### src/rtl/fetch_stage.sv
// IF stage: PC register, next-PC select, IF/ID pipeline register.
// Define FETCH_PERF_EN to build the fetch_count/bubble_count performance counters.
module fetch_stage #(
  parameter logic [31:0] PC_RESET   = 32'h0000_0000,
  parameter int          IMEM_WORDS = 64
) (
  input  logic        clk,
  input  logic        rst,
  input  logic        stall,
  input  logic        redirect,
  input  logic [31:0] redirect_pc,
  output logic [31:0] imem_addr,
  input  logic [31:0] imem_rdata,
  output logic [31:0] ifid_instru,
  output logic [31:0] ifid_pc,
  output logic        ifid_valid,
  output logic [31:0] fetch_count,
  output logic [31:0] bubble_count
);

  logic [31:0] pc_q, pc_d;
  logic [31:0] instru_q, instru_d;
  logic [31:0] ifid_pc_q, ifid_pc_d;
  logic        valid_q, valid_d;
  logic        in_range;
  logic        advance;
  logic [31:0] fetch_word;

  // Words past the end of instruction memory still count as fetched, but read as NOP.
  assign in_range   = ({2'b00, pc_q[31:2]} < 32'(IMEM_WORDS));
  assign fetch_word = in_range ? imem_rdata : 32'h0;
  assign advance    = !redirect && !stall;
  assign imem_addr  = pc_q;

  always_comb begin
    pc_d      = pc_q;
    instru_d  = instru_q;
    ifid_pc_d = ifid_pc_q;
    valid_d   = valid_q;
    if (redirect) begin
      pc_d      = redirect_pc & 32'hFFFF_FFFC;
      instru_d  = 32'h0;
      ifid_pc_d = 32'h0;
      valid_d   = 1'b0;
    end else if (!stall) begin
      pc_d      = pc_q + 32'd4;
      instru_d  = fetch_word;
      ifid_pc_d = pc_q;
      valid_d   = 1'b1;
    end
  end

  always_ff @(posedge clk) begin
    if (rst) begin
      pc_q      <= PC_RESET;
      instru_q  <= 32'h0;
      ifid_pc_q <= 32'h0;
      valid_q   <= 1'b0;
    end else begin
      pc_q      <= pc_d;
      instru_q  <= instru_d;
      ifid_pc_q <= ifid_pc_d;
      valid_q   <= valid_d;
    end
  end

  assign ifid_instru = instru_q;
  assign ifid_pc     = ifid_pc_q;
  assign ifid_valid  = valid_q;

`ifdef FETCH_PERF_EN
  logic [31:0] fetch_count_q, fetch_count_d;
  logic [31:0] bubble_count_q, bubble_count_d;

  always_comb begin
    fetch_count_d  = fetch_count_q + (advance ? 32'd1 : 32'd0);
    bubble_count_d = bubble_count_q + (redirect ? 32'd1 : 32'd0);
  end

  always_ff @(posedge clk) begin
    if (rst) begin
      fetch_count_q  <= 32'h0;
      bubble_count_q <= 32'h0;
    end else begin
      fetch_count_q  <= fetch_count_d;
      bubble_count_q <= bubble_count_d;
    end
  end

  assign fetch_count  = fetch_count_q;
  assign bubble_count = bubble_count_q;
`else
  logic unused_advance;
  assign unused_advance = advance;
  assign fetch_count    = 32'h0;
  assign bubble_count   = 32'h0;
`endif

endmodule

### config.mk
export PLATFORM = ihp-sg13g2
export DESIGN_NAME = fetch_stage
export DESIGN_NICKNAME = d
export VERILOG_FILES = /design/src/rtl/fetch_stage.sv
export SDC_FILE = /design/constraint.sdc
export NUM_CORES = 1
export LEC_CHECK = 0
export BUFFER_PORTS_ARGS = -buffer_cell sg13g2_buf_1
export CAP_MARGIN = 20
export CORE_MARGIN = 18
export CORE_UTILIZATION = 49
export DETAILED_ROUTE_END_ITERATION = 7
export PLACE_DENSITY = 0.86
export SYNTH_ARGS = -nofsm -noshare
export SYNTH_HDL_FRONTEND = slang
export SYNTH_SLANG_ARGS = --single-unit
### constraint.sdc
create_clock -name clk -period 1.8 [get_ports clk]
set_clock_uncertainty 0.15 [all_clocks]
set_input_delay 0.09 -clock clk [delete_from_list [all_inputs] [get_ports clk]]
set_output_delay 0.09 -clock clk [all_outputs]
set_load 0.02 [all_outputs]
# Word level (Yosys, flattened, before mapping)
# Index checks and enable logic that the tools add are counted.
# totals
ff_bits	97
input_bits	68
output_inout_bits	161
word_cells	12
# classes
n_addsub	1
n_lt_le_gt_ge	1
n_eq_ne	1
n_mux	3
n_reduce_logical	1
# op_table
op	count
32-bit 2-to-1 mux	3
32-bit by 3-bit adder with 32-bit output, second input constant	1
30-bit by 7-bit less-than comparator with 1-bit output, second input constant	1
2-bit by 1-bit inequality test with 1-bit output, second input constant	1
2-bit OR reduction	1

# Depth between registers and ports, before layout
# Gate-level depths: netlist of the first run.
# depth
word_depth	3
depth_mapped	7
mapped_depth_nobuf	5

# Least setup slack after synthesis of the first run
# Ideal clock, no wire load.
# synth_path
kind	register to register
from	register pc_q[3], in the netlist imem_addr[3]
to	register pc_q[28], in the netlist imem_addr[28]
setup_ns	0.119
arrival_ns	1.301
t_required_ns	1.531
slack_ns	0.231
stages_incl_launch_ff	6
n_path_buf	0
synth_period_minus_slack_ns	1.569
path_cell_list	dfrbpq_1 nand4_1 nor4_2 nand4_1 xnor2_1 a21o_1
# synth_between
elab_chain_cells	3
# synth_rtl
item	line	source
from (decl)	21	logic [31:0] pc_q, pc_d;
from (signal assigned)	60	pc_q <= pc_d;
32-bit by 3-bit adder with 32-bit output	46	pc_d = pc_q + 32'd4;
32-bit 2-to-1 mux	45	end else if (!stall) begin
32-bit 2-to-1 mux	40	if (redirect) begin
# Every way passes these cells. The select of a mux whose other input is x is not followed.
# A chain may end at the register's enable or synchronous reset.

# Worst setup path in the final report of the first run
# layout_path
from	register pc_q[4], in the netlist imem_addr[4]
to	register pc_q[10], in the netlist imem_addr[10]
# The elaborated chain is that of the path after synthesis.

==> results of run 1 <==
metrics by stage:
stage / cells / hold slack, ns / util
floorplan: 686 / 0.0499 / -
global placement: 798 / 0.117 / 0.616
detailed placement: 798 / 0.122 / 0.616
CTS: 889 / 0.141 / 0.710
global route: 890 / 0.148 / 0.711
finish: 890 / 0.145 / 0.711
critical path, stage by stage (launching register included):
cell and delay, ns:
dfrbpq_1 0.26, nand2_1 0.12, buf_1 0.15, nor4_1 0.21, xor2_1 0.16, nand2_1 0.07
a21oi_1 0.07, dlygate4sd3_1 0.38
cells in the mapped netlist:
library cell | count | area [sq um]
xor2_1 | 19 | 276
nor3_1 | 11 | 99.8
o21ai_1 | 21 | 191
and2_1 | 6 | 54.4
nand4_1 | 12 | 131
mux2_1 | 1 | 18.1
nor4_2 | 1 | 21.8
nor4_1 | 9 | 98.0
tiehi | 1 | 7.26
nand2_1 | 76 | 552
nor2b_1 | 2 | 18.1
buf_1 | 98 | 711
a22oi_1 | 32 | 347
dfrbpq_1 | 93 | 4560
a21oi_1 | 57 | 517
a21o_1 | 1 | 12.7
nand3b_1 | 1 | 12.7
nand2b_1 | 2 | 18.1
nand3_1 | 16 | 145
tielo | 1 | 7.26
xnor2_1 | 9 | 131
nor2_1 | 49 | 356
inv_1 | 9 | 49.0
sequential cells by signal, indices dropped and copies added, names as in the netlist:
signal       count
ifid_instru     32
ifid_valid       1
imem_addr       30
ifid_pc         30
layer usage:
layer	wire length [microns]	part of all wire
Metal5	0	0
Metal4	1160	0.051
Metal3	9420	0.41
Metal2	12500	0.54
what timing repair did:
action / in CTS / in global routing
setup buffers: 0 / 1
setup endpoints to repair: 0 / 13
hold buffers: 71 / 0
hold endpoints to repair: 63 / 0
resized for setup: 0 / 3
layout make-up:
| cell class | count | area [sq um] | share of cell area |
|---|---|---|---|
| clock buffer | 17 | 392 | 0.0330 |
| clock inverter | 3 | 16.3 | 0.00137 |
| inverter | 9 | 49.0 | 0.00412 |
| multi-input combinational | 325 | 3000 | 0.253 |
| sequential | 93 | 4560 | 0.384 |
| tie | 161 | 1170 | 0.0984 |
| timing repair buffer | 282 | 2690 | 0.227 |
report_power, final:
part | switching, mW | internal [mW] | total, mW
registers | 0.0511 | 2.86 | 2.91
clock network | 0.508 | 0.675 | 1.18
logic | 0.262 | 0.175 | 0.437
worst max path at each step:
stage | to | slack [ns] | cells after the start
floorplan | imem_addr[28] | 0.23 | 5
global placement | ifid_instru[24] | 0.25 | 6
detailed placement | ifid_instru[18] | 0.15 | 6
CTS | imem_addr[10] | 0.06 | 7
global route | imem_addr[10] | 0.02 | 7
finish | imem_addr[10] | 0.12 | 7
cell families (layout without fill, tap and decap cells):
| logic type | count (synthesis) | after routing | synth area share |
|---|---|---|---|
| DFF | 93 | 93 | 0.547 |
| xor gates and xnor gates | 28 | 28 | 0.0488 |
| other | 2 | 161 | 0.00174 |
| muxes | 1 | 1 | 0.00218 |
| AOI/OAI and AO/OA | 111 | 111 | 0.128 |
| buffers and inverters | 107 | 311 | 0.0913 |
| and+or+nand+nor | 185 | 185 | 0.181 |
==> key figures, run 1 <==
Logic synthesis
  • Synth warn: 1
  • Post-Syn Instances: approximately 530
  • #FFs+latches synth: a little over 90
  • Count of cell types in the netlist: 23
  • Post-Synthesis Cell Area: 0.00833 sq mm
  • Sequential fraction of the synthesis area: 0.547
  • Syn_area_per_cell: 15.8 sq um

Place
  • Instance area at placement: 0.0103 sq mm
  • Gpl congestion: 0.576
  • DP HPWL: 16600 microns
  • Place WS: 0.146 ns
  • I/O Buffers: between 150 and 200

STA
  • Tmin final: 1.68 ns
  • Slew Limit Headroom: 0.848
  • Max Clk Rate: 594 MHz
  • Fin crit share: 0.935
  • Worst-Margin Slew: around 0.38 ns
  • Setup TNS: 0 ns
  • RSZ-0062 raised after global routing: no
  • Max-fanout violation count: 1
  • Endpoints failing setup: 0
  • Fin. Hold Viols: 0
  • Setup ws final: between 0.1 and 0.15 ns
  • Slew Viols, Final: 0

Flow run
  • Maxcap violations: 0

Global route
  • Vias in the first global route: 4729
  • Grt total ovfl: 0
  • Metal2 global-route usage: 0.300
  • Largest net degree at the start of global routing: 17
  • Gr usage total: 0.110
  • Initial antenna violation count: 0
  • Routing usage on Metal3: 0.155
  • First-pass GRT wire length: 34700 microns
  • Metal4 Resource Use GR: 0.00573
  • Global routing's busiest layer: Metal2

Cells and area
  • Synth-to-Final Area Change: 42.6%
  • Fillers: around 750
  • Design area: 0.0119 sq mm
  • Commonest cells after routing, fill and taps aside: buf_1, tiehi, dfrbpq_1, nand2_1, dlygate4sd3_1
  • Antenna diodes: 0
  • Fraction of layout cells with a size suffix above 1: 0.0247
  • Layout net count: around 960
  • Most common cell after layout, fill and taps aside: buf_1

Worst setup path
  • Type of the worst setup path: reg2reg
  • Worst Path Arrival: 1.75 ns
  • Critical path origin: imem_addr[4]
  • Worst setup SP type: register
  • Reg-to-reg endpoint: imem_addr[10]
  • Reg2Reg Depth: 7
  • WP data required: approximately 1.9 ns
  • Critical path fanouts, max: 6
  • Worst Setup End Kind: register
  • Crit Reg-Reg Startpoint: imem_addr[4]
  • Worst R2R Setup Slack: 0.12 ns

Power
  • Pleak: approximately 380 nW
  • Total chip power: 4.53 mW
  • Maximum vdd drop: roughly 0.0066 V
  • Power Density: 381 mW/mm^2

Drt
  • Initial DRC count: between 300 and 400
  • Antenna Nets Post-Route: 0
  • Total Wirelength: 23000 microns
  • Average routed wire per standard cell: around 26 microns
  • 1st-pass router iterations: 7
  • Vias per Instance: 5.32
  • Vias: 4739
  • Drc violations: 0

Clock network
  • Max clock buf depth: 2
  • Clk root buf: buf_4
  • Later-pin clock latency in the skew report: roughly 0.33 ns
  • H-tree depth: 4
  • Clk sinks: 93
  • CTS clk-pin slew, worst paths: 0.04 ns
  • CTS Buf Count: 17
  • CTS tree: done

Status
  • Outcome: complete, but fails checks
  • Failing checks: max-fanout violations

Floorplan
  • Die width: 166 microns
  • # IOs: 229
  • Total core area: 0.0167 sq mm
  • Initial Utilization: 0.498
  • Chip height: ~170 microns
  • Die area: between 0.02 and 0.03 sq mm
  • Row count: 34
  • TAP cells: 0

Hold path
  • HP Class: reg2reg
  • Hold Path End: ifid_valid
  • Hold Path Depth: 2
  • Hold Startpoint: ifid_valid
Power figures use the tool's default switching activity.
==> run 2, diff against run 1 <==
--- a/config.mk
+++ b/config.mk
@@ -5,12 +5,13 @@
 export SDC_FILE = /design/constraint.sdc
 export NUM_CORES = 1
 export LEC_CHECK = 0
+export ABC_AREA = 1
 export BUFFER_PORTS_ARGS = -buffer_cell sg13g2_buf_1
-export CAP_MARGIN = 20
 export CORE_MARGIN = 18
 export CORE_UTILIZATION = 49
 export DETAILED_ROUTE_END_ITERATION = 7
-export PLACE_DENSITY = 0.86
+export PLACE_DENSITY = 0.85
+export SETUP_SLACK_MARGIN = 0.05
 export SYNTH_ARGS = -nofsm -noshare
 export SYNTH_HDL_FRONTEND = slang
 export SYNTH_SLANG_ARGS = --single-unit
==> run 2 against run 1 <==
  * The flow finishes with violations (max-fanout violations, negative setup slack)
  * Wire length is 7.1% higher
  * Register-to-register slack worse by 0.51 ns
  * Sequential share of layout area is 1.9 points lower
  * Critical endpoint is now imem_addr[31]
  * Global-route usage is 0.65 points higher
==> key figures, run 2 <==
Status
  • Outcome: complete, but fails checks
  • Failing checks: max-fanout violations, negative setup slack

Floorplan
  • Initial Utilization: 0.503
  • Die area: 0.0281 sq mm
  • # IOs: 229
  • Chip height: 168 microns
  • Total core area: 0.0168 sq mm
  • Die width: about 170 microns
  • TAP cells: 0
  • Row count: 34

Power
  • Net Sw Frac: 0.192
  • Power share of the combinational group: 0.115
  • Pleak: 356 nW
  • Clk pwr share: 0.269
  • Psw: 913 uW
  • Sequential share of power: 0.616
  • Power Density: roughly 380 mW/mm^2
  • Maximum vdd drop: 0.00792 V
  • Pint: 3.84 mW

STA
  • Tmin final: 2.20 ns
  • Max-fanout violation count: 1
  • Worst-Margin Slew: 0.367 ns
  • Setup ws final: -0.396 ns
  • Slew Limit Headroom: 0.854
  • Slew Viols, Final: 0
  • Hold Slack: 0.137 ns
  • RSZ-0062 raised after global routing: yes
  • Fin crit share: 1.22
  • Fin. Hold Viols: 0
  • Max Clk Rate: 455 MHz
  • Endpoints failing setup: 12

Clock network
  • CTS tree: done
  • H-tree depth: 4
  • Clk sinks: 93
  • CTS Buf Count: 17
  • CTS clk-pin slew, worst paths: 0.04 ns
  • Later-pin clock latency in the skew report: ~0.33 ns
  • Clk root buf: buf_4
  • Max clock buf depth: 2

Logic synthesis
  • Post-synth top flop: dfrbpq_1
  • Synth warn: 1
  • Count of cell types in the netlist: 24
  • Area leader, netlist: dfrbpq_1
  • Synth area leaders: dfrbpq_1, a21oi_1, buf_1, o21ai_1, nand2_1
  • Yosys top cell area share: 0.537
  • Syn_area_per_cell: 15.0 sq um
  • Combinational family with the most area after synthesis: compound AO/OA/AOI/OAI gates
  • Mux share of post-synthesis cell area: 0
  • Most frequent cells after synthesis: buf_1, dfrbpq_1, a21oi_1, o21ai_1, nand2_1
  • Most numerous cell in the Yosys netlist: buf_1
  • Simple-gate portion of the synthesized area: 0.132
  • Post-Synthesis Cell Area: 0.00848 sq mm
  • Compound-gate portion of the synthesized area: 0.210
  • Post-Syn Instances: between 500 and 600
  • #FFs+latches synth: 93
  • Sequential fraction of the synthesis area: 0.537
  • Fraction of synthesized cell area in xor and xnor cells: 0.00171

Place
  • Placed cell count: 864
  • I/O Buffers: 158
  • Gpl congestion: 0.586
  • DP HPWL: 17500 microns
  • Instance area at placement: 0.0107 sq mm

Drt
  • Vias: 5175
  • Metal4 wire length: around 1800 microns
  • Total Wirelength: 24700 microns
  • Initial DRC count: 439
  • Drc violations: 0
  • Vias per Instance: 5.25
  • 1st-pass router iterations: 5
  • Average routed wire per standard cell: 25.1 microns
  • WL Metal2: approximately 12000 microns
  • Metal3 WL: 10400 microns
  • Antenna Nets Post-Route: 0

Worst setup path
  • Worst Setup End Kind: register
  • Type of the worst setup path: reg2reg
  • Critical path origin: imem_addr[3]
  • Worst Path Arrival: ~2.3 ns
  • Reg-to-reg endpoint: imem_addr[31]
  • Worst setup SP type: register
  • Critical path fanouts, max: 4
  • Worst R2R Setup Slack: -0.40 ns
  • Reg2Reg Depth: 16
  • WP data required: roughly 1.9 ns
  • Crit Reg-Reg Startpoint: imem_addr[3]

Global route
  • Gr usage total: 0.117
  • First-pass GRT wire length: 36800 microns
  • Vias in the first global route: 5002
  • Grt total ovfl: 0
  • Initial antenna violation count: 0
  • Largest net degree at the start of global routing: 17

Cells and area
  • Antenna diodes: 0
  • Fraction of layout cells with a size suffix above 1: 0.0589
  • Synth-to-Final Area Change: 47.5%
  • Largest register FFs: 32
  • Layout net count: about 1000
  • Final Non-Filler Cells: 985
  • Most common cell after layout, fill and taps aside: buf_1
  • Fillers: 739
  • Design area: ~0.013 sq mm
  • Commonest cells after routing, fill and taps aside: buf_1, tiehi, a21oi_1, dfrbpq_1, dlygate4sd3_1

Flow run
  • Maxcap violations: 0

Hold path
  • HP Class: reg2reg
  • Hold Path End: ifid_pc[21]
  • Hold Startpoint: ifid_pc[21]
  • Hold Path Depth: 2
## run 2: layout make-up
| cell class | instances | area, sq um | share of cell area |
|---|---|---|---|
| Clock buffer | 29 | 479 | 0.0383 |
| Clock inverter | 3 | 16.3 | 0.00131 |
| Inverter | 46 | 263 | 0.0210 |
| Multi-Input combinational cell | 320 | 2950 | 0.236 |
| Sequential cell | 93 | 4560 | 0.365 |
| Tie cell | 161 | 1170 | 0.0935 |
| Timing Repair Buffer | 333 | 3060 | 0.245 |
## run 2: cells by family after synthesis
kind of cell	after synthesis
AOI/OAI and AO/OA	189
buffers and inverters	149
and+or+nand+nor	130
DFF	93
other	2
xor gates and xnor gates	1
## run 2: metal layers
metal   vias up  global-route usage  part of all wire
Metal1     2598                   -                 -
Metal2     2344               0.305              0.51
Metal3      231               0.169              0.42
Metal4        2              0.0126             0.074
Metal5        -                   0           0.00028
## run 2: power groups by stage
stage	clock [mW]	sequential, mW	combinational (mW)
after global placement	0	2.96	0.416
after floorplan	0	3.00	0.244
after detailed placement	0	2.96	0.420
after global routing	1.39	2.93	0.594
after CTS	1.30	2.93	0.515
final	1.28	2.93	0.546
## run 2: worst max path at each step
stage,cells after the start,end
after floorplan,15,imem_addr[28]
after global placement,14,imem_addr[31]
after detailed placement,15,imem_addr[27]
after CTS,16,imem_addr[31]
after global routing,18,imem_addr[22]
final,16,imem_addr[31]
## run 2: repair_timing
item / in CTS / in global routing
endpoints found under the hold margin: 66 / 0
resized for setup: 7 / 14
hold buffers: 69 / 0
endpoints found under the setup margin: 11 / 32
gates cloned: 0 / 0
setup buffers: 15 / 11
pin swaps: 8 / 6
## run 2: worst max-delay path, stage by stage (launching register included)
cell	delay (ns)
dfrbpq_2	0.19
nand2_2	0.06
nor3_2	0.09
nand4_1	0.10
buf_2	0.11
nor3_2	0.08
nand4_1	0.15
nor3_2	0.13
nand4_1	0.20
nor3_2	0.12
buf_1	0.11
nand4_1	0.15
nor3_2	0.17
nand2_2	0.08
nand2_1	0.04
nand3_1	0.07
a21oi_1	0.07
## run 2: stage by stage
stage               setup TNS (ns)  total power, mW  utilization  setup slack, ns
finish                       -3.79             4.76        0.742           -0.396
global route                 -6.36             4.92        0.742           -0.586
CTS                          -2.77             4.74        0.737           -0.311
detailed placement           -2.10             3.38        0.634           -0.328
global placement             -1.19             3.37        0.634           -0.211
floorplan                    -2.80             3.25            -           -0.416
==> run 3, diff against run 2 <==
--- a/config.mk
+++ b/config.mk
@@ -11,7 +11,6 @@
 export CORE_UTILIZATION = 49
 export DETAILED_ROUTE_END_ITERATION = 7
 export PLACE_DENSITY = 0.85
-export SETUP_SLACK_MARGIN = 0.05
 export SYNTH_ARGS = -nofsm -noshare
 export SYNTH_HDL_FRONTEND = slang
 export SYNTH_SLANG_ARGS = --single-unit
==> run 3 against run 2 <==
  * The flow still finishes with violations (max-fanout violations, negative setup slack)
  * Fmax is 2.2% higher
  * Non-clock buffer count is 4 lower
  * First-iteration DRC count is 1.8% lower
  * Clock-buffer cell count is 1 lower
  * Final area is 0.23% higher
  * Sequential power hardly changed
  * Sequential share of layout area is 0.085 points lower
  * Register-to-register slack better by 0.05 ns
  * Largest cell class unchanged
==> key figures, run 3 (synthesis gave the netlist of run 2 again) <==
Status
  • Outcome: complete, but fails checks
  • Failing checks: max-fanout violations, negative setup slack

Drt
  • Antenna Nets Post-Route: 0
  • Metal3 WL: 10200 microns
  • Vias: 5215
  • Total Wirelength: 24600 microns
  • Average routed wire per standard cell: roughly 25 microns
  • Vias per Instance: 5.32
  • Drc violations: 0
  • Metal4 wire length: between 1500 and 2000 microns
  • 1st-pass router iterations: 5
  • WL Metal2: roughly 13000 microns
  • Initial DRC count: 431

Power
  • Pleak: 354 nW
  • Total chip power: between 4 and 5 mW
  • Power Density: between 300 and 400 mW/mm^2
  • Maximum vdd drop: 0.00871 V

STA
  • Worst-Margin Slew: 0.432 ns
  • Fin crit share: 1.19
  • Fin. Hold Viols: 0
  • RSZ-0062 raised after global routing: yes
  • Hold Slack: 0.0457 ns
  • Setup TNS: -2.54 ns
  • Slew Viols, Final: 0
  • Tmin final: 2.15 ns
  • Max Clk Rate: 465 MHz
  • Slew Limit Headroom: 0.828
  • Max-fanout violation count: 1
  • Endpoints failing setup: 13
  • Setup ws final: -0.349 ns

Floorplan
  • Initial Utilization: 0.503
  • Row count: 34
  • TAP cells: 0
  • Total core area: 0.0168 sq mm
  • Die width: about 170 microns
  • Chip height: 168 microns
  • Die area: roughly 0.028 sq mm
  • # IOs: 229

Cells and area
  • Antenna diodes: 0
  • Fraction of layout cells with a size suffix above 1: 0.0582
  • Final Non-Filler Cells: 980
  • Synth-to-Final Area Change: 47.8%
  • Commonest cells after routing, fill and taps aside: buf_1, tiehi, a21oi_1, dfrbpq_1, dlygate4sd3_1
  • Layout net count: 1036
  • Sequential standard cell area: 0.00456 sq mm
  • Largest register FFs: 32
  • Fillers: 734
  • Area of the multi-input gates: 0.00296 sq mm
  • Most common cell after layout, fill and taps aside: buf_1
  • Design area: ~0.013 sq mm

Clock network
  • CTS Buf Count: 17
  • H-tree depth: 4
  • CTS tree: done
  • Max clock buf depth: 2
  • Clk sinks: 93
  • Later-pin clock latency in the skew report: between 0.3 and 0.4 ns
  • Clk root buf: buf_4
  • CTS clk-pin slew, worst paths: 0.04 ns

Place
  • Placed cell count: 865
  • I/O Buffers: roughly 160
  • Gpl congestion: 0.574
  • Instance area at placement: 0.0107 sq mm
  • DP HPWL: 17500 microns

Global route
  • First-pass GRT wire length: 36800 microns
  • Grt total ovfl: 0
  • Largest net degree at the start of global routing: 17
  • Gr usage total: 0.117
  • Vias in the first global route: 5139
  • Initial antenna violation count: 0

Worst setup path
  • Critical path fanouts, max: 4
  • Worst setup SP type: register
  • Worst Path Arrival: 2.21 ns
  • Critical path origin: imem_addr[3]
  • Crit Reg-Reg Startpoint: imem_addr[3]
  • Type of the worst setup path: reg2reg
  • WP data required: 1.86 ns
  • Worst Setup End Kind: register

Flow run
  • Maxcap violations: 0

Hold path
  • Hold Startpoint: redirect
  • HP Class: in2reg
## run 3: per-layer routing
metal   GRT usage  up-vias  share of wire
Metal5          0        -        0.00065
Metal4    0.00783        7          0.062
Metal3      0.166      231           0.41
Metal2      0.312     2385           0.52
Metal1          -     2592              -
## run 3: per-stage QoR
stage	worst slack (ns)	util
final	-0.349	0.744
after global routing	-0.465	0.744
after CTS	-0.275	0.742
after detailed placement	-0.297	0.634
after global placement	-0.224	0.634
after floorplan	-0.416	-
## run 3: path summary, 6_finish.rpt
kind,end,cells after the start,slack [ns]
worst min register to register,ifid_pc[30],2,0.14
worst max-delay path,imem_addr[31],14,-0.35
worst min-delay path,imem_addr[12],4,0.05
worst max register to register,imem_addr[31],14,-0.35
## run 3: final cells by class
type                            instances  share of cell area
Clock inverter                          3             0.00130
Sequential cell                        93               0.364
Clock buffer                           28              0.0376
Tie cell                              161              0.0932
Inverter                               46              0.0208
Timing Repair Buffer                  329               0.247
Multi-Input combinational cell        320               0.236
## run 3: timing repair
item | 4_1_cts | 5_1_grt
pin swaps | 11 | 11
resized for setup | 10 | 13
endpoints found under the hold margin | 64 | 1
setup endpoints to repair | 10 | 21
cloned | 0 | 0
hold buffers | 75 | 2
setup buffers | 13 | 4
## run 3: report_power, final
group          switching, mW  internal [mW]  total (mW)
combinational          0.347          0.208       0.555
clock                  0.536          0.744        1.28
sequential            0.0378           2.89        2.93
## run 3: worst max-delay path, cell delays in order (launching register included)
cell and delay [ns]:
dfrbpq_2 0.19, nand2_2 0.06, nor3_2 0.11, nand4_1 0.19, nor3_2 0.12, nand4_1 0.17, nor3_2 0.12, nand4_1 0.15
nor3_2 0.13, nand4_1 0.16, nor3_2 0.20, nand2_2 0.09, nand2_2 0.04, nand3_1 0.07, a21oi_1 0.07
